===== src/rtl/cordic_engine.sv =====
`default_nettype none
// ============================================================================
//  Module   : cordic_engine
//  Purpose  : Iterative CORDIC core. Full-circle angle range by quadrant
//             pre-fold, runtime rotation/vectoring mode, valid/ready on both
//             sides with output backpressure. One operation in flight.
//  Option   : CORDIC_GAIN_COMP_EN adds a GAIN state that removes the CORDIC
//             gain K from x/y before the result is presented.
//  Revision : 1.0  initial parametrised release
// ============================================================================
module cordic_engine #(
   parameter int XY_BITS    = 16,
   parameter int THETA_BITS = 16,
   parameter int ANG_FRAC   = 8,
   parameter int ITERATIONS = 16,
   parameter int GUARD_BITS = 2
) (
   input  logic                  clk,
   input  logic                  rst_n,
   input  logic                  mode_i,
   input  logic                  valid_in,
   output logic                  ready_out,
   input  logic [XY_BITS:0]      x_i,
   input  logic [XY_BITS:0]      y_i,
   input  logic [THETA_BITS:0]   theta_i,
   output logic                  valid_out,
   input  logic                  ready_in,
   output logic [XY_BITS:0]      x_o,
   output logic [XY_BITS:0]      y_o,
   output logic [THETA_BITS:0]   theta_o
);

   localparam int c_XW = XY_BITS + 1 + GUARD_BITS;
   localparam int c_TW = THETA_BITS + 2;
   localparam int c_CW = $clog2(ITERATIONS);

   localparam logic signed [c_TW-1:0] c_DEG90  = c_TW'(90 << ANG_FRAC);
   localparam logic signed [c_TW-1:0] c_DEG180 = c_TW'(180 << ANG_FRAC);
   localparam logic [c_CW-1:0]        c_LAST   = c_CW'(ITERATIONS - 1);

   // Symmetric x/y output limits: +/-(2^XY_BITS - 1)
   localparam logic signed [c_XW-1:0] c_XMAX = c_XW'((64'd1 << XY_BITS) - 64'd1);
   localparam logic signed [c_XW-1:0] c_XMIN = -c_XMAX;

   // round(atan(2^-idx) in degrees * 2^ANG_FRAC). atan is a Taylor series in
   // 2^-36 fixed point (x is a power of two, so every power is a shift), then
   // scaled by 180/pi held as 2^20 fixed point (60078979).
   function automatic logic signed [c_TW-1:0] atanVal(input int idx);
      logic [63:0] acc;
      logic [63:0] term;
      logic [63:0] deg;
      int          sh;
      acc = '0;
      for (int k = 0; k < 32; k++) begin
         sh = idx * (2 * k + 1);
         if (sh <= 36) begin
            term = (64'd1 << (36 - sh)) / 64'(2 * k + 1);
            if (k % 2 == 0) acc = acc + term;
            else            acc = acc - term;
         end
      end
      deg = acc * 64'd60078979;
      deg = (deg + (64'd1 << (55 - ANG_FRAC))) >> (56 - ANG_FRAC);
      if (idx == 0) return c_TW'(45 << ANG_FRAC);
      return c_TW'(deg);
   endfunction

   function automatic logic [XY_BITS:0] satXY(input logic signed [c_XW-1:0] v);
      if (v > c_XMAX) return c_XMAX[XY_BITS:0];
      if (v < c_XMIN) return c_XMIN[XY_BITS:0];
      return v[XY_BITS:0];
   endfunction

   // Internal theta carries one extra bit; clamp when it is not a sign copy.
   function automatic logic [THETA_BITS:0] satTh(input logic signed [c_TW-1:0] v);
      if (v[c_TW-1] != v[c_TW-2])
         return v[c_TW-1] ? {1'b1, {THETA_BITS{1'b0}}} : {1'b0, {THETA_BITS{1'b1}}};
      return v[THETA_BITS:0];
   endfunction

   typedef enum logic [1:0] {
      S_IDLE = 2'd0,
      S_ITER = 2'd1,
      S_GAIN = 2'd2,
      S_DONE = 2'd3
   } stateT;

   stateT                   r_state;
   stateT                   w_stateNext;
   logic signed [c_XW-1:0]  r_x;
   logic signed [c_XW-1:0]  r_y;
   logic signed [c_TW-1:0]  r_theta;
   logic                    r_mode;
   logic [c_CW-1:0]         r_cnt;
   logic [XY_BITS:0]        r_xOut;
   logic [XY_BITS:0]        r_yOut;
   logic [THETA_BITS:0]     r_thOut;

   logic signed [c_XW-1:0]  w_xIn, w_yIn, w_xFold, w_yFold;
   logic signed [c_TW-1:0]  w_thIn, w_thFold;
   logic signed [c_XW-1:0]  w_xSh, w_ySh, w_xNext, w_yNext;
   logic signed [c_TW-1:0]  w_thNext;
   logic                    w_dPos;
   logic                    w_last;
   logic signed [c_TW-1:0]  w_atanTab [ITERATIONS];

   for (genvar gi = 0; gi < ITERATIONS; gi++) begin : g_atan
      assign w_atanTab[gi] = atanVal(gi);
   end

   assign w_last = (r_cnt == c_LAST);

`ifdef CORDIC_GAIN_COMP_EN
   // round(2^(XY_BITS-1)/K): K^2 is accumulated as a product of (1+2^-2i)
   // in 2^20 fixed point, then an integer square root of 4*g^2 gives 2g.
   function automatic logic [XY_BITS:0] gainVal();
      logic [63:0] p;
      logic [63:0] num;
      logic [63:0] res;
      logic [63:0] bitv;
      p = 64'd1 << 20;
      for (int i = 0; i < ITERATIONS; i++) p = p + (p >> (2 * i));
      num  = (64'd1 << (2 * XY_BITS + 20)) / p;
      res  = '0;
      bitv = 64'd1 << 62;
      for (int j = 0; j < 32; j++) begin
         if (num >= res + bitv) begin
            num = num - (res + bitv);
            res = (res >> 1) + bitv;
         end else begin
            res = res >> 1;
         end
         bitv = bitv >> 2;
      end
      return (XY_BITS + 1)'((res + 64'd1) >> 1);
   endfunction

   localparam int c_PW = c_XW + XY_BITS + 2;
   localparam logic signed [c_PW-1:0] c_GAIN = c_PW'({1'b0, gainVal()});
   localparam logic signed [c_PW-1:0] c_HALF = c_PW'(64'd1 << (XY_BITS - 2));

   logic signed [c_PW-1:0] w_xRnd, w_yRnd;
   logic signed [c_XW-1:0] w_xGain, w_yGain;

   // Gain removal: multiply by 1/K in Q(XY_BITS-1), round half up, drop fraction
   always_comb begin
      w_xRnd  = c_PW'(r_x) * c_GAIN + c_HALF;
      w_yRnd  = c_PW'(r_y) * c_GAIN + c_HALF;
      w_xGain = w_xRnd[XY_BITS-1 +: c_XW];
      w_yGain = w_yRnd[XY_BITS-1 +: c_XW];
   end
`endif

   // Operand pre-fold into the +/-90 degree convergence range
   always_comb begin
      w_xIn    = c_XW'($signed(x_i));
      w_yIn    = c_XW'($signed(y_i));
      w_thIn   = c_TW'($signed(theta_i));
      w_xFold  = w_xIn;
      w_yFold  = w_yIn;
      w_thFold = w_thIn;
      if (mode_i) begin
         if (w_xIn[c_XW-1]) begin
            w_xFold  = -w_xIn;
            w_yFold  = -w_yIn;
            w_thFold = y_i[XY_BITS] ? -c_DEG180 : c_DEG180;
         end
      end else if (w_thIn > c_DEG90) begin
         w_xFold  = -w_xIn;
         w_yFold  = -w_yIn;
         w_thFold = w_thIn - c_DEG180;
      end else if (w_thIn < -c_DEG90) begin
         w_xFold  = -w_xIn;
         w_yFold  = -w_yIn;
         w_thFold = w_thIn + c_DEG180;
      end
   end

   // One micro-rotation at index r_cnt; zero counts as positive for direction
   always_comb begin
      w_xSh  = r_x >>> r_cnt;
      w_ySh  = r_y >>> r_cnt;
      w_dPos = r_mode ? r_y[c_XW-1] : ~r_theta[c_TW-1];
      if (w_dPos) begin
         w_xNext  = r_x - w_ySh;
         w_yNext  = r_y + w_xSh;
         w_thNext = r_theta - w_atanTab[r_cnt];
      end else begin
         w_xNext  = r_x + w_ySh;
         w_yNext  = r_y - w_xSh;
         w_thNext = r_theta + w_atanTab[r_cnt];
      end
   end

   // State register
   always_ff @(posedge clk or negedge rst_n) begin
      if (!rst_n) r_state <= S_IDLE;
      else        r_state <= w_stateNext;
   end

   // Next-state and handshake outputs
   always_comb begin
      w_stateNext = r_state;
      ready_out   = 1'b0;
      valid_out   = 1'b0;
      case (r_state)
         S_IDLE: begin
            ready_out = 1'b1;
            if (valid_in) w_stateNext = S_ITER;
         end
         S_ITER: begin
`ifdef CORDIC_GAIN_COMP_EN
            if (w_last) w_stateNext = S_GAIN;
`else
            if (w_last) w_stateNext = S_DONE;
`endif
         end
         S_GAIN: w_stateNext = S_DONE;
         S_DONE: begin
            valid_out = 1'b1;
            if (ready_in) w_stateNext = S_IDLE;
         end
         default: w_stateNext = S_IDLE;
      endcase
   end

   // Datapath: capture on accept, iterate, load result registers on entry to DONE
   always_ff @(posedge clk or negedge rst_n) begin
      if (!rst_n) begin
         r_x     <= '0;
         r_y     <= '0;
         r_theta <= '0;
         r_mode  <= 1'b0;
         r_cnt   <= '0;
         r_xOut  <= '0;
         r_yOut  <= '0;
         r_thOut <= '0;
      end else begin
         case (r_state)
            S_IDLE: begin
               if (valid_in) begin
                  r_x     <= w_xFold;
                  r_y     <= w_yFold;
                  r_theta <= w_thFold;
                  r_mode  <= mode_i;
                  r_cnt   <= '0;
               end
            end
            S_ITER: begin
               r_x     <= w_xNext;
               r_y     <= w_yNext;
               r_theta <= w_thNext;
               r_cnt   <= w_last ? '0 : r_cnt + 1'b1;
`ifndef CORDIC_GAIN_COMP_EN
               if (w_last) begin
                  r_xOut  <= satXY(w_xNext);
                  r_yOut  <= satXY(w_yNext);
                  r_thOut <= satTh(w_thNext);
               end
`endif
            end
`ifdef CORDIC_GAIN_COMP_EN
            S_GAIN: begin
               r_xOut  <= satXY(w_xGain);
               r_yOut  <= satXY(w_yGain);
               r_thOut <= satTh(r_theta);
            end
`endif
            default: ;
         endcase
      end
   end

   assign x_o     = r_xOut;
   assign y_o     = r_yOut;
   assign theta_o = r_thOut;

endmodule
`default_nettype wire


===== config.mk =====
export PLATFORM = ihp-sg13g2
export DESIGN_NAME = cordic_engine
export DESIGN_NICKNAME = d
export VERILOG_FILES = /design/src/rtl/cordic_engine.sv
export SDC_FILE = /design/constraint.sdc
export NUM_CORES = 1
export LEC_CHECK = 0
export CAP_MARGIN = 20
export CORE_AREA = 20 20 230 212
export DETAILED_ROUTE_END_ITERATION = 7
export DIE_AREA = 0 0 250 232
export DONT_BUFFER_PORTS = 1
export HOLD_SLACK_MARGIN = 0.15
export PLACE_DENSITY = 0.83
export RECOVER_POWER = 100
export SKIP_LAST_GASP = 1
export SLEW_MARGIN = 10
export SYNTH_ARGS = -nofsm -noshare
export SYNTH_HDL_FRONTEND = slang
export SYNTH_SLANG_ARGS = --single-unit

===== constraint.sdc =====
create_clock -name clk -period 4.8 [get_ports clk]
set_input_delay 0.24 -clock clk [delete_from_list [all_inputs] [get_ports clk]]
set_output_delay 0.24 -clock clk [all_outputs]
set_load 0.01 [all_outputs]

Word-level counts from Yosys, hierarchy flattened
Memories as Yosys holds them, arrays and structs flattened.
Index checks and enable logic that the tools add are counted.
{ "classes": {"n_reduce_logical": 6, "n_mux": 62, "addsub": 11, "n_lt_le_gt_ge": 7, "bitwise_logic": 2, "n_shift": 2, "n_eq_ne": 8} }
{ "op_table": {"columns": ["operator", "n"], "rows": [
  ["$mux 19", 12],
  ["$mux 17", 11],
  ["$mux 18", 9],
  ["$pmux 19 s2", 2],
  ["$add 19x19->19", 2],
  ["$gt 19x17->1 const B", 2],
  ["$lt 19x17->1 const B", 2],
  ["$neg 17->19", 2],
  ["$sshr 19x4->19", 2],
  ["$sub 19x19->19", 2],
  ["$pmux 18 s2", 1],
  ["$mux 1", 20],
  ["$add 17x17->18 const B", 1],
  ["$add 18x18->18", 1],
  ["$sub 17x17->18 const B", 1],
  ["$sub 18x18->18", 1],
  ["$gt 17x16->1 const B", 1],
  ["$lt 17x16->1 const B", 1],
  ["$mux 4", 2],
  ["$pmux 2 s4", 1],
  ["$pmux 4 s2", 1],
  ["$mux 2", 3],
  ["$ne 2x2->1 const B", 3],
  ["$reduce_and 2->1", 3],
  ["11 further kinds", 12]
]} }
{ "word_totals": {"register_bits": 114, "wordCells": 108, "inputBits": 56, "romBits": 288, "out_inout_bits": 53, "memories": 1} }
{ "mem_list": {"columns": ["name", "depth", "word_bits", "read_ports", "rd_clocked_by_memory_dff", "wr", "line", "source"], "rows": [
  ["(name not given)", 16, 18, 1, 0, 0, "191", "w_thNext = r_theta + w_atanTab[r_cnt];"]
]} }

Depth between registers and ports, before layout
Gate-level depths: netlist of the first run.
{ "depth": {"ltp_word": 12, "ltp_mapped": 31, "depth_no_buf": 18} }

Worst setup path after synthesis of the first run
No wires, ideal clock.
{ "synth_path": {"path_kind": "register to register", "startpoint": "reg r_cnt[1]", "endpoint": "reg r_xOut[3] (netlist: x_o[3])", "required_ns": 4.662, "setup_slack_ns": 1.244, "arrival_time_ns": 3.418, "setup_ns": 0.138, "path_buffers": 12, "synth_period_minus_slack_ns": 3.556, "stages_incl_launch_ff": 31, "cell_sequence": "dfrbpq_1 -> buf_16 -> mux2_1 -> buf_4 -> mux4_1 -> buf_4 -> and2_1 -> a21o_1 -> buf_2 -> or4_1 -> buf_4 -> o21ai_1 -> xnor2_1 -> buf_4 -> nor3_1 -> a221oi_1 -> a221oi_1 -> buf_4 -> a21o_2 -> buf_8 -> and4_1 -> a221oi_1 -> buf_4 -> a221oi_1 -> buf_2 -> nand3b_1 -> a221oi_1 -> buf_2 -> buf_8 -> nor3_1 -> a221oi_1"} }
{ "synth_between": {"elab_chain_cells": 10, "word_cells_on_any_way": 18, "cone_classes": "2 x add/sub; 2 x order compare; 1 x eq/ne; 1 x shift; 11 x mux; 1 x reduce/logical"} }
{ "synth_rtl": {"columns": ["item", "line", "source"], "rows": [
  ["start: declaration", "94", "logic [c_CW-1:0] r_cnt;"],
  ["start signal: assignment", "253", "r_cnt <= w_last ? '0 : r_cnt + 1'b1;"],
  ["$sshr 19x4->19", "182", "w_ySh = r_y >>> r_cnt;"],
  ["$add 19x19->19 or $sub 19x19->19 (tied branches)", "189, 185", null],
  ["$mux 19", "184", "if (w_dPos) begin"],
  ["$lt 19x17->1", "70", "if (v < c_XMIN) return c_XMIN[XY_BITS:0];"],
  ["$mux 1 (2 in a row)", "70", null],
  ["$mux 1", "255", "if (w_last) begin"],
  ["$mux 1", "239", "case (r_state)"],
  ["$mux 17", "71", "return v[XY_BITS:0];"],
  ["$mux 17", "70", null],
  ["end signal: assignment", "256", "r_xOut <= satXY(w_xNext);"],
  ["end: declaration", "95", "logic [XY_BITS:0] r_xOut;"]
]} }
Several ways; a longest one is shown, not always the timed one. The select of a mux whose other input is x is not followed.
A chain may end at the register's enable or synchronous reset.

Final worst setup path of the first run
{ "layout_path": {"startpoint": "reg r_y[18]", "endpoint": "reg r_thOut[8] (netlist: theta_o[8])"} }
{ "layout_between": {"elab_chain_cells": 7, "word_cells_on_any_way": 9, "cone_classes": "1 x eq/ne; 8 x mux"} }
{ "layout_rtl": {"columns": ["item", "line", "source"], "rows": [
  ["start: declaration", "91", "logic signed [c_XW-1:0] r_y;"],
  ["start signal: assignment", "243", "r_y <= w_yFold;"],
  ["start signal: assignment", "251", "r_y <= w_yNext;"],
  ["$mux 1 *", "183", "w_dPos = r_mode ? r_y[c_XW-1] : ~r_theta[c_TW-1];"],
  ["$mux 18 *", "184", null],
  ["$ne 1x1->1", "76", "if (v[c_TW-1] != v[c_TW-2])"],
  ["$mux 1", "76", null],
  ["$mux 1", "255", null],
  ["$mux 1", "239", null],
  ["$mux 17 *", "78", "return v[THETA_BITS:0];"],
  ["end signal: assignment", "258", "r_thOut <= satTh(w_thNext);"],
  ["end: declaration", "97", "logic [THETA_BITS:0] r_thOut;"]
]} }
Mark *: on every way between the ends. The rest lies on a longest branch, timed or not. The select of a mux whose other input is x is not followed.

==> results of run 1 <==
metrics by stage:
| step | cell area [µm²] | setup TNS, ns | util [%] | instances |
|---|---|---|---|---|
| floorplan | 26170 | 0 | - | 2070 |
| global placement | 24440 | 0 | 61.64 | 1942 |
| detailed placement | 24440 | 0 | 61.64 | 1942 |
| CTS | 26720 | 0 | 67.40 | 2048 |
| global route | 26980 | -0.01495 | 68.05 | 2083 |
| finish | 26980 | 0 | 68.05 | 2083 |
how the worst min path moves through the flow:
| stage | depth (start not counted) | end | slack (ns) | from |
|---|---|---|---|---|
| floorplan | 2 | r_theta[6] | 0.27 | r_theta[6] |
| global placement | 2 | r_theta[6] | 0.29 | r_theta[6] |
| detailed placement | 2 | r_theta[6] | 0.29 | r_theta[6] |
| CTS | 4 | r_x[16] | 0.15 | x_i[16] |
| global route | 4 | r_x[16] | 0.17 | x_i[16] |
| finish | 4 | r_theta[11] | 0.16 | mode_i |
flip-flops by register name (all words and copies together), names as in the netlist:
name and flops:
theta_o 17, y_o 17, r_cnt 4, r_state 2, x_o 17, r_y 19
r_theta 18, r_x 19, r_mode 1
metal layers:
metal	vias up	global-route usage [%]
Metal3	1055	21.90
Metal5	-	0.07802
Metal2	7204	34.38
Metal1	7241	-
Metal4	41	1.229
kinds of logic after synthesis:
group	count (synthesis)	share of synthesized area [%]
buffers and inverters	383	13.15
AO/OA/AOI/OAI	535	20.50
multiplexers	121	10.76
AND/OR/NAND/NOR	766	25.87
XOR/XNOR	151	8.375
flip-flops	114	21.34
placed cells by master, fill, tap and decap left out, types with 2 or more instances in the layout:
cell type and n:
a21o_1 40, a21oi_1 136, a21oi_2 3, a221oi_1 43
a22oi_1 62, and2_1 50, and3_1 17, and4_1 11
buf_1 188, buf_16 16, buf_2 10, buf_8 33
dfrbpq_1 114, dlygate4sd3_1 43, inv_1 102, inv_2 2
mux2_1 89, mux4_1 31, nand2_1 223, nand2b_1 40
nand3_1 68, nand3b_1 12, nand4_1 25, nor2_1 150
nor2_2 2, nor2b_1 26, nor3_1 44, nor3_2 7
nor4_1 33, nor4_2 7, o21ai_1 250, or2_1 35
or3_1 5, or4_1 10, xnor2_1 111, xor2_1 40
layout make-up:
cell class,instances,area (µm²),share of cell area [%]
multi-input combinational,1573,17140,63.52
sequential,114,5585,20.70
timing repair buffer,242,2172,8.051
clock buffer,49,1504,5.576
inverter,91,504.4,1.870
clock inverter,14,76.20,0.2825
repair_timing:
action                                  in CTS  in global routing
hold buffers                                43                  0
hold endpoints to repair                   116                  0
endpoints found under the setup margin       0                 30
gates resized for setup                      0                  0
setup buffers                                0                 16
worst reg2reg max path: stages (launching register included):
cell and delay (ns):
dfrbpq_1 0.30, nand2b_1 0.27, nand2_1 0.32, buf_1 0.20
mux2_1 0.14, a221oi_1 0.44, and2_1 0.21, nand2_1 0.07
a221oi_1 0.25, nor4_1 0.20, nor3_2 0.21, a221oi_1 0.11
nor3_1 0.21, o21ai_1 0.12, a22oi_1 0.32, mux2_1 0.25
xnor2_1 0.31, buf_1 0.25, a21oi_1 0.13, o21ai_1 0.12
==> results.md, run 1 <==
- Outcome: complete, but fails checks
- Failing checks: fanout limit
- Critical Path Start: r_y[18]
- Worst Path Required: 5.03 ns
- Max H-tree Level: 5
- Max cap viols: 0
- Highest clock rate: 220.3 MHz
- Initial drt markers: 1,447
- CP most frequent cell: a221oi_1
- Setup violations, final: 0
- # IOs: between 100 and 150
- Clock skew after layout: 0.007845 ns
- Syn. warnings: 1
- Synth Flop Type: dfrbpq_1
- CTS tree: built
- Total track usage: between 10 and 15%
- Yosys top cell by area: dfrbpq_1
- #FFs+latches synth: 114
- Pins over their slew limit: 0
- Period utilization: 94.59%
- Share of layout cells above drive strength 1: around 4.1%
- Largest cells by area after synthesis: dfrbpq_1, o21ai_1, nand2_1
- Syn_nets: 2,126
- Syn avg cell area: around 13 µm²
- CTS Buf Count: 49
- CP endpoint kind: register
- Termination of the worst setup path: theta_o[8]
- DIE HEIGHT: 232 µm
- First-pass GRT wire length: ~97 mm
- Cell Chain, Critical Path: nand2b_1 > nand2_1 > buf_1 > mux2_1 > a221oi_1 > and2_1 > nand2_1 > a221oi_1 > nor4_1 > nor3_2 > a221oi_1 > nor3_1 > o21ai_1 > a22oi_1 > mux2_1 > xnor2_1 > buf_1 > a21oi_1 > o21ai_1
- Top-count cell post-synth: o21ai_1
- Worst R2R Start: r_y[18]
- Antenna violations before repair: 0
- Routed Wire Length: roughly 65 mm
- Post-route ant nets: 0
- GPL Wtd Cong: 0.5730
- Reg2reg end: theta_o[8]
- Clock buffer depth: 3
- Max-fanout violation count: 1
- Top delay family on crit path: compound AO/OA/AOI/OAI gates
- Worst setup margin: 0.2599 ns
- DR WL Metal4: 6.365 mm
- Final HPWL DP: 48.42 mm
- Max FO, Critical Path: 8
- Max Used Layer: Metal5
- Crit. path cell count: 19
- Area share of the largest cell type after synthesis: 21.34%
- P&R area growth vs syn: 3.071%
- Crit-path max cell delay: 0.44 ns
- Diode count: 0
- Setup crit start kind: register
- Clk slew on worst S/H paths: ~0.02 ns
- Distinct cells, synth: 40
- Final Hold Vio Count: 0
- # Taps: 0
- Synth Instances: 2,070
- Core Footprint: 0.03964 mm²
- Top cells by count, synth: o21ai_1, nand2_1, buf_1
- Largest net degree at the start of global routing: just under 80
- Skew-Pair Late Insertion Delay: 0.37 ns
- Clock root cell: buf_8
- Fraction of the yosys area taken by sequential cells: 21.34%
- Wire length on Metal2: approximately 30 mm
- Final net count: 2,127
- Crit path max-delay cell type: a221oi_1
- Measured slew at the worst slew-check pin: 0.5342 ns
- Die width: 250 µm
- Rel. slew slack: just under 80%
- WP data arrival: 4.77 ns
- Mapped Area: ~0.026 mm²
- DRC viols: 0
- Final min period: 4.540 ns
- CTS Sinks: between 100 and 150
- Fin Hold WS: 0.1645 ns
- Wire length per cell: around 31 µm
- First-pass DRT Iterations: 7
- Vias in the first global route: 14.04k
- Reg2reg setup slack: 0.26 ns
- Hold WC Path Type: in -> reg
- Die Area: 0.05800 mm²
- Row count: 50
- IO buf count: 0
- Pre-CTS worst setup slack: 0.1631 ns
- Metal3 WL post-DR: 28.77 mm
- Starting density of the core: 66.02%
- Vias per Instance: between 7 and 8
- Fill count: ~1.9k
- Total grt overflow: 0
- Worst Path Buf+Inv: 2
- Vias: 15.54k
- Worst reg-to-reg path cell count: 19
- Worst setup path class: reg -> reg
Power of run 1 is left out: the tool's default activity adds up to more than one toggle a clock period on the data nets, which glitch-free logic cannot reach.
==> run 2: changes to the inputs <==
ABC_AREA = 1   (was not set)
CORE_AREA = 20 20 207 191   (was 20 20 230 212)
DIE_AREA = 0 0 227 211   (was 0 0 250 232)
==> results.md, run 2 <==
- Outcome: complete, but fails checks
- Failing checks: fanout limit
- Vias: 12.47k (-20%)
- Worst reg-to-reg path cell count: 32 (+13)
- CTS Sinks: 114 (unchanged)
- Worst hold path stage count: 4 (unchanged)
- Reg2reg setup slack: 0.47 ns (+0.21 ns)
- DIE HEIGHT: 211 µm (-9.1%)
- Vias in the first global route: 11.71k (-17%)
- # Taps: 0 (unchanged)
- Core Footprint: 0.03106 mm² (-22%)
- Measured slew at the worst slew-check pin: 0.4448 ns (-0.08938 ns)
- Final HPWL DP: 36.92 mm (-24%)
- Worst R2R Start: r_cnt[0]
- Clock root cell: buf_8
- IO buf count: 0 (unchanged)
- CTS hold repair buffers: 45 (+4.7%)
- Most frequent cells in the layout: nand2_1, inv_1, nor2_1, o21ai_1, a21oi_1
- Period utilization: 90.27% (-4.3 points)
- Clock buffer depth: 3 (unchanged)
- Max cap viols: 0 (unchanged)
- Row count: 44 (-12%)
- Top-count cell post-synth: nand2_1
- P&R area growth vs syn: 9.025%
- Crit-path max cell delay: 0.27 ns (-0.17 ns)
- Setup violations, final: 0 (unchanged)
- Fraction of the yosys area taken by sequential cells: 27.34% (+6.0 points)
- Largest net degree at the start of global routing: 115 (+49%)
- Design area: 0.02227 mm² (-17%)
- CP endpoint kind: register
- CTS tree: built
- Post-Layout Cell Count: 1,913 (-8.2%)
- Syn. warnings: 1 (unchanged)
- Clk slew on worst S/H paths: 0.03 ns (about the same)
- Final Hold Vio Count: 0 (unchanged)
- Crit path max-delay cell type: nor4_1
- Max FO, Critical Path: 8 (unchanged)
- Synth Instances: 1,788 (-14%)
- Clock skew after layout: 0.008807 ns (+0.0009618 ns)
- First-pass DRT Iterations: 5 (-2)
- Max-fanout violation count: 1 (unchanged)
- Hold endpoint: r_x[12]
- Total grt overflow: 0 (unchanged)
- WP data arrival: 4.57 ns (-0.20 ns)
- Fin Hold WS: 0.1640 ns (-0.0004790 ns)
- First-pass GRT wire length: 75.65 mm (-22%)
- Post-cts sizing count: 0 (unchanged)
- Share of layout cells above drive strength 1: 5.332% (+1.3 points)
- Worst Path Required: 5.04 ns (about the same)
- Mapped Area: 0.02042 mm² (-22%)
- Setup bufs post-CTS: 0 (unchanged)
- Setup repair after global routing missed its margin: no
- Highest clock rate: 230.8 MHz (+4.8%)
- Wire length per cell: 25.95 µm (-17%)
- #FFs+latches synth: 114 (unchanged)
- Diode count: 0 (unchanged)
- Yosys top cell by area: dfrbpq_1
- # IOs: 109 (unchanged)
- Final net count: 1,957 (-8.0%)
- Final min period: 4.333 ns (-0.2070 ns)
- Top flop regs: r_x: 19 flops, r_y: 19 flops, r_theta: 18 flops
- Worst setup path class: reg -> reg
- CP most frequent cell: nand2_1
- Routed Wire Length: 49.64 mm (-24%)
- Syn avg cell area: 11.42 µm² (-9.7%)
- Antenna violations before repair: 0 (unchanged)
- Synth Flop Type: dfrbpq_1
- DRC viols: 0 (unchanged)
- Skew-Pair Late Insertion Delay: 0.37 ns (about the same)
- Starting density of the core: 65.77% (-0.25 points)
- Reg2reg end: y_o[9]
- Placed Cells: 1,786 (-8.0%)
- Syn_nets: 1,844 (-13%)
- Area share of the largest cell type after synthesis: 27.34% (+6.0 points)
- Distinct cells, synth: 37 (-7.5%)
- Pins over their slew limit: 0 (unchanged)
- Placed cell area: 0.01993 mm² (-18%)
- Rel. slew slack: 82.26% (+3.6 points)
- Die Area: 0.04790 mm² (-17%)
- Setup crit start kind: register
- GPL Wtd Cong: 0.5753 (+0.40%)
- Hold WC Path Type: in -> reg
- Post-route ant nets: 0 (unchanged)
- Top delay family on crit path: simple AND/OR/NAND/NOR gates
- Initial drt markers: 960 (-34%)
- Top cells by count, synth: nand2_1, nor2_1, inv_1
- Setup TNS: 0 ns (unchanged)
- Max H-tree Level: 5 (unchanged)
- Vias per Instance: 6.518 (-13%)
- Worst Path Buf+Inv: 5 (+3)
- Hold Crit Start: x_i[12]
- Largest cells by area after synthesis: dfrbpq_1, nand2_1, o21ai_1
- Total track usage: 13.25% (-0.81 points)
- Most common cell after layout, fill and taps aside: nand2_1
- CTS Buf Count: 49 (unchanged)
- Die width: 227 µm (-9.2%)
[run 2: cell types whose count changed in the layout (fill, tap and decap cells not counted), moves of 30 or more]
cell      previous run  this run
and2_1              50        16
mux4_1              31         0
a221oi_1            43         6
nor4_1              33         3
nand3_1             68       133
buf_1              188       116
xnor2_1            111        79
inv_1              102       180
or2_1               35         1
nand2_1            223       447
o21ai_1            250       140
mux2_1              89         0
a22oi_1             62        28
[run 2: through the flow]
| step | setup WS, ns | util (%) |
|---|---|---|
| 3_3_place_gp | 0.9857 | 64.17 |
| 2_1_floorplan | 1.735 | - |
| 5_1_grt | 0.1485 | 71.70 |
| 4_1_cts | 0.7950 | 71.62 |
| 3_5_place_dp | 0.8493 | 64.17 |
| 6_report | 0.4668 | 71.70 |
[run 2: logic make-up (layout without fill, tap and decap cells)]
kind of cell / after synthesis / in the layout / share of synthesized area [%]
and+or+nand+nor: 946 / 946 / 37.55
DFF: 114 / 114 / 27.34
AOI/OAI and AO/OA: 338 / 338 / 16.09
buffers and inverters: 273 / 398 / 10.70
xor gates and xnor gates: 117 / 117 / 8.315
[run 2: worst register-to-register path: cells and delay by family, from the launching register on]
family,cells,stage delay [ns]
buf+inv,5,0.81
simple gates,22,2.52
compound gates,4,0.49
xor+xnor,1,0.12
flops,1,0.26
[run 2: routing by layer]
metal	up-vias	wire length, µm	GRT usage (%)	part of all wire (%)
Metal1	6052	-	-	-
Metal2	5720	23000	31.80	46
Metal3	679	22720	21.87	46
Metal4	17	3782	0.4303	7.6
Metal5	-	147	0	0.30
[run 2: worst max-delay path by stage]
| stage | from | endpoint | slack, ns | depth (start not counted) |
|---|---|---|---|---|
| floorplan | r_cnt[0] | y_o[10] | 1.73 | 32 |
| global placement | r_cnt[1] | x_o[13] | 0.99 | 35 |
| detailed placement | r_cnt[0] | y_o[15] | 0.85 | 31 |
| CTS | r_cnt[1] | x_o[11] | 0.80 | 35 |
| global route | r_cnt[1] | x_o[9] | 0.15 | 35 |
| finish | r_cnt[0] | y_o[9] | 0.47 | 32 |
[run 2: layout make-up]
type / instances / area (µm²)
Clock buffer: 49 / 1504
Timing Repair Buffer: 161 / 1577
Clock inverter: 14 / 76.20
Fill cell: 1532 / 8787
Multi-Input combinational cell: 1401 / 12550
Sequential cell: 114 / 5585
Inverter: 174 / 979.8
Power of run 2 is left out for the same reason.
==> run 3: changes to the inputs <==
CORE_AREA = 20 20 276 254   (was 20 20 207 191)
DIE_AREA = 0 0 296 274   (was 0 0 227 211)
PLACE_DENSITY = 0.49   (was 0.83)
SKIP_LAST_GASP = not set   (was 1)
==> results.md, run 3 (synthesized netlist as in run 2, its figures left out) <==
- Total grt overflow: 0 (unchanged)
- Critical Path Start: r_cnt[0]
- Clock buffer depth: 3 (unchanged)
- Max FO, Critical Path: 8 (unchanged)
- Reg area: 0.005585 mm² (unchanged)
- Row count: 61 (+39%)
- Clk slew on worst S/H paths: 0.03 ns (about the same)
- Max-fanout violation count: 1 (unchanged)
- Failing checks: fanout limit
- Clock skew after layout: 0.01582 ns (+0.007015 ns)
- P&R area growth vs syn: 9.940%
- Vias: 11.62k (-6.8%)
- Total track usage: 8.772% (-4.5 points)
- Starting density of the core: 34.62% (-31 points)
- CP most frequent cell: nand2_1
- Setup crit start kind: register
- Die width: 296 µm (+30%)
- Pins over their slew limit: 0 (unchanged)
- Rel. slew slack: 80.44% (-1.8 points)
- CTS tree: built
- First-pass DRT Iterations: 4 (-1)
- Measured slew at the worst slew-check pin: 0.4904 ns (+0.04558 ns)
- Placed cell area: 0.01993 mm² (about the same)
- Final HPWL DP: 42.22 mm (+14%)
- Setup TNS: 0 ns (unchanged)
- WP data arrival: 4.50 ns (-0.07 ns)
- Util after Layout: 38.06% (-34 points)
- # Taps: 0 (unchanged)
- Most frequent cells in the layout: nand2_1, inv_1, nor2_1, o21ai_1, a21oi_1
- Period utilization: 88.37% (-1.9 points)
- Setup repair after global routing missed its margin: no
- Initial drt markers: 565 (-41%)
- CTS Sinks: 114 (unchanged)
- Setup violations, final: 0 (unchanged)
- Routed Wire Length: 54.56 mm (+9.9%)
- Final min period: 4.242 ns (-0.09157 ns)
- CP endpoint kind: register
- Vias in the first global route: 11.94k (+2.0%)
- Max cap viols: 0 (unchanged)
- Largest net degree at the start of global routing: 49 (-57%)
- DRC viols: 0 (unchanged)
- Worst Path Required: 5.05 ns (about the same)
- Post-cts sizing count: 0 (unchanged)
- Crit path max-delay cell type: dfrbpq_1
- Vias per Instance: 6.061 (-7.0%)
- Design area: 0.02246 mm² (+0.84%)
- Outcome: complete, but fails checks
- # IOs: 109 (unchanged)
- GPL Wtd Cong: 0.5445 (-5.4%)
- Most common cell after layout, fill and taps aside: nand2_1
- CTS Buf Count: 49 (unchanged)
- Post-route ant nets: 0 (unchanged)
- First-pass GRT wire length: 82.32 mm (+8.8%)
- Skew-Pair Late Insertion Delay: 0.39 ns (+0.02 ns)
- Fill count: 3,966 (+160%)
- Final net count: 1,961 (+0.20%)
- Worst setup path class: reg -> reg
- Footprint of the multi-input gates: 0.01257 mm² (+0.22%)
- Crit-path max cell delay: 0.26 ns (about the same)
- Die Area: 0.08110 mm² (+69%)
- Wire length per cell: 28.46 µm (+9.7%)
- Worst R2R Start: r_cnt[0]
- Core Footprint: 0.05899 mm² (+90%)
- Share of layout cells above drive strength 1: 5.529% (+0.20 points)
- DIE HEIGHT: 274 µm (+30%)
- Hold WC Path Type: in -> async
- CTS hold repair buffers: 60 (+33%)
- Top flop regs: r_x: 19 flops, r_y: 19 flops, r_theta: 18 flops
- Clock root cell: buf_8
- IO buf count: 0 (unchanged)
- Setup bufs post-CTS: 0 (unchanged)
- Highest clock rate: 235.8 MHz (+2.2%)
- Antenna violations before repair: 0 (unchanged)
- Final Hold Vio Count: 0 (unchanged)
- Diode count: 0 (unchanged)
- Max H-tree Level: 5 (unchanged)
==> run 3: changes by cell type in the layout (fill, tap and decap cells not counted), sizes merged <==
cell / previous run / this run
buf: 165 / 154
dlygate4sd3: 45 / 60
==> run 3: path summary, 6_finish.rpt <==
kind	depth (start not counted)	to	slack, ns
min in group clk	4	r_x[11]	0.18
worst max register to register	38	x_o[13]	0.56
worst min register to register	1	r_theta[10]	0.31
max in group asynchronous	3	r_theta[11]	3.79
worst max-delay path	38	x_o[13]	0.56
worst min-delay path	0	r_y[14]	0.005
==> run 3: area by class of cell <==
type	instances	share of cell area [%]
Clock buffer	49	6.698
Clock inverter	14	0.3394
Inverter	174	4.339
Multi-Input combinational cell	1401	56.00
Sequential cell	114	24.87
Timing Repair Buffer	165	7.757
==> run 3: per-stage QoR <==
stage / instances / worst slack (ns) / hold WS, ns
final: 1917 / 0.5584 / 0.005141
after global routing: 1917 / 0.03604 / 0.1656
after CTS: 1909 / 0.5842 / 0.1506
after detailed placement: 1786 / 0.6183 / 0.3040
after global placement: 1786 / 0.6931 / 0.3014
after floorplan: 1788 / 1.735 / 0.2788
==> run 3: worst max-delay path: cells and delay by family, from the launching register on <==
kind                      cells  cell delay [ns]
DFF                           1             0.26
AOI/OAI and AO/OA             2             0.21
buffers and inverters         7             1.07
and+or+nand+nor              27             2.23
xor gates and xnor gates      2             0.32
==> run 3: per-layer routing <==
layer   up-vias  track usage [%]  wire length (µm)
Metal1     6053                -                 -
Metal2     5384            18.98             25570
Metal3      179            16.23             27730
Metal4        2          0.06302              1258
Metal5        -                0                 4
Power of run 3 is left out for the same reason.
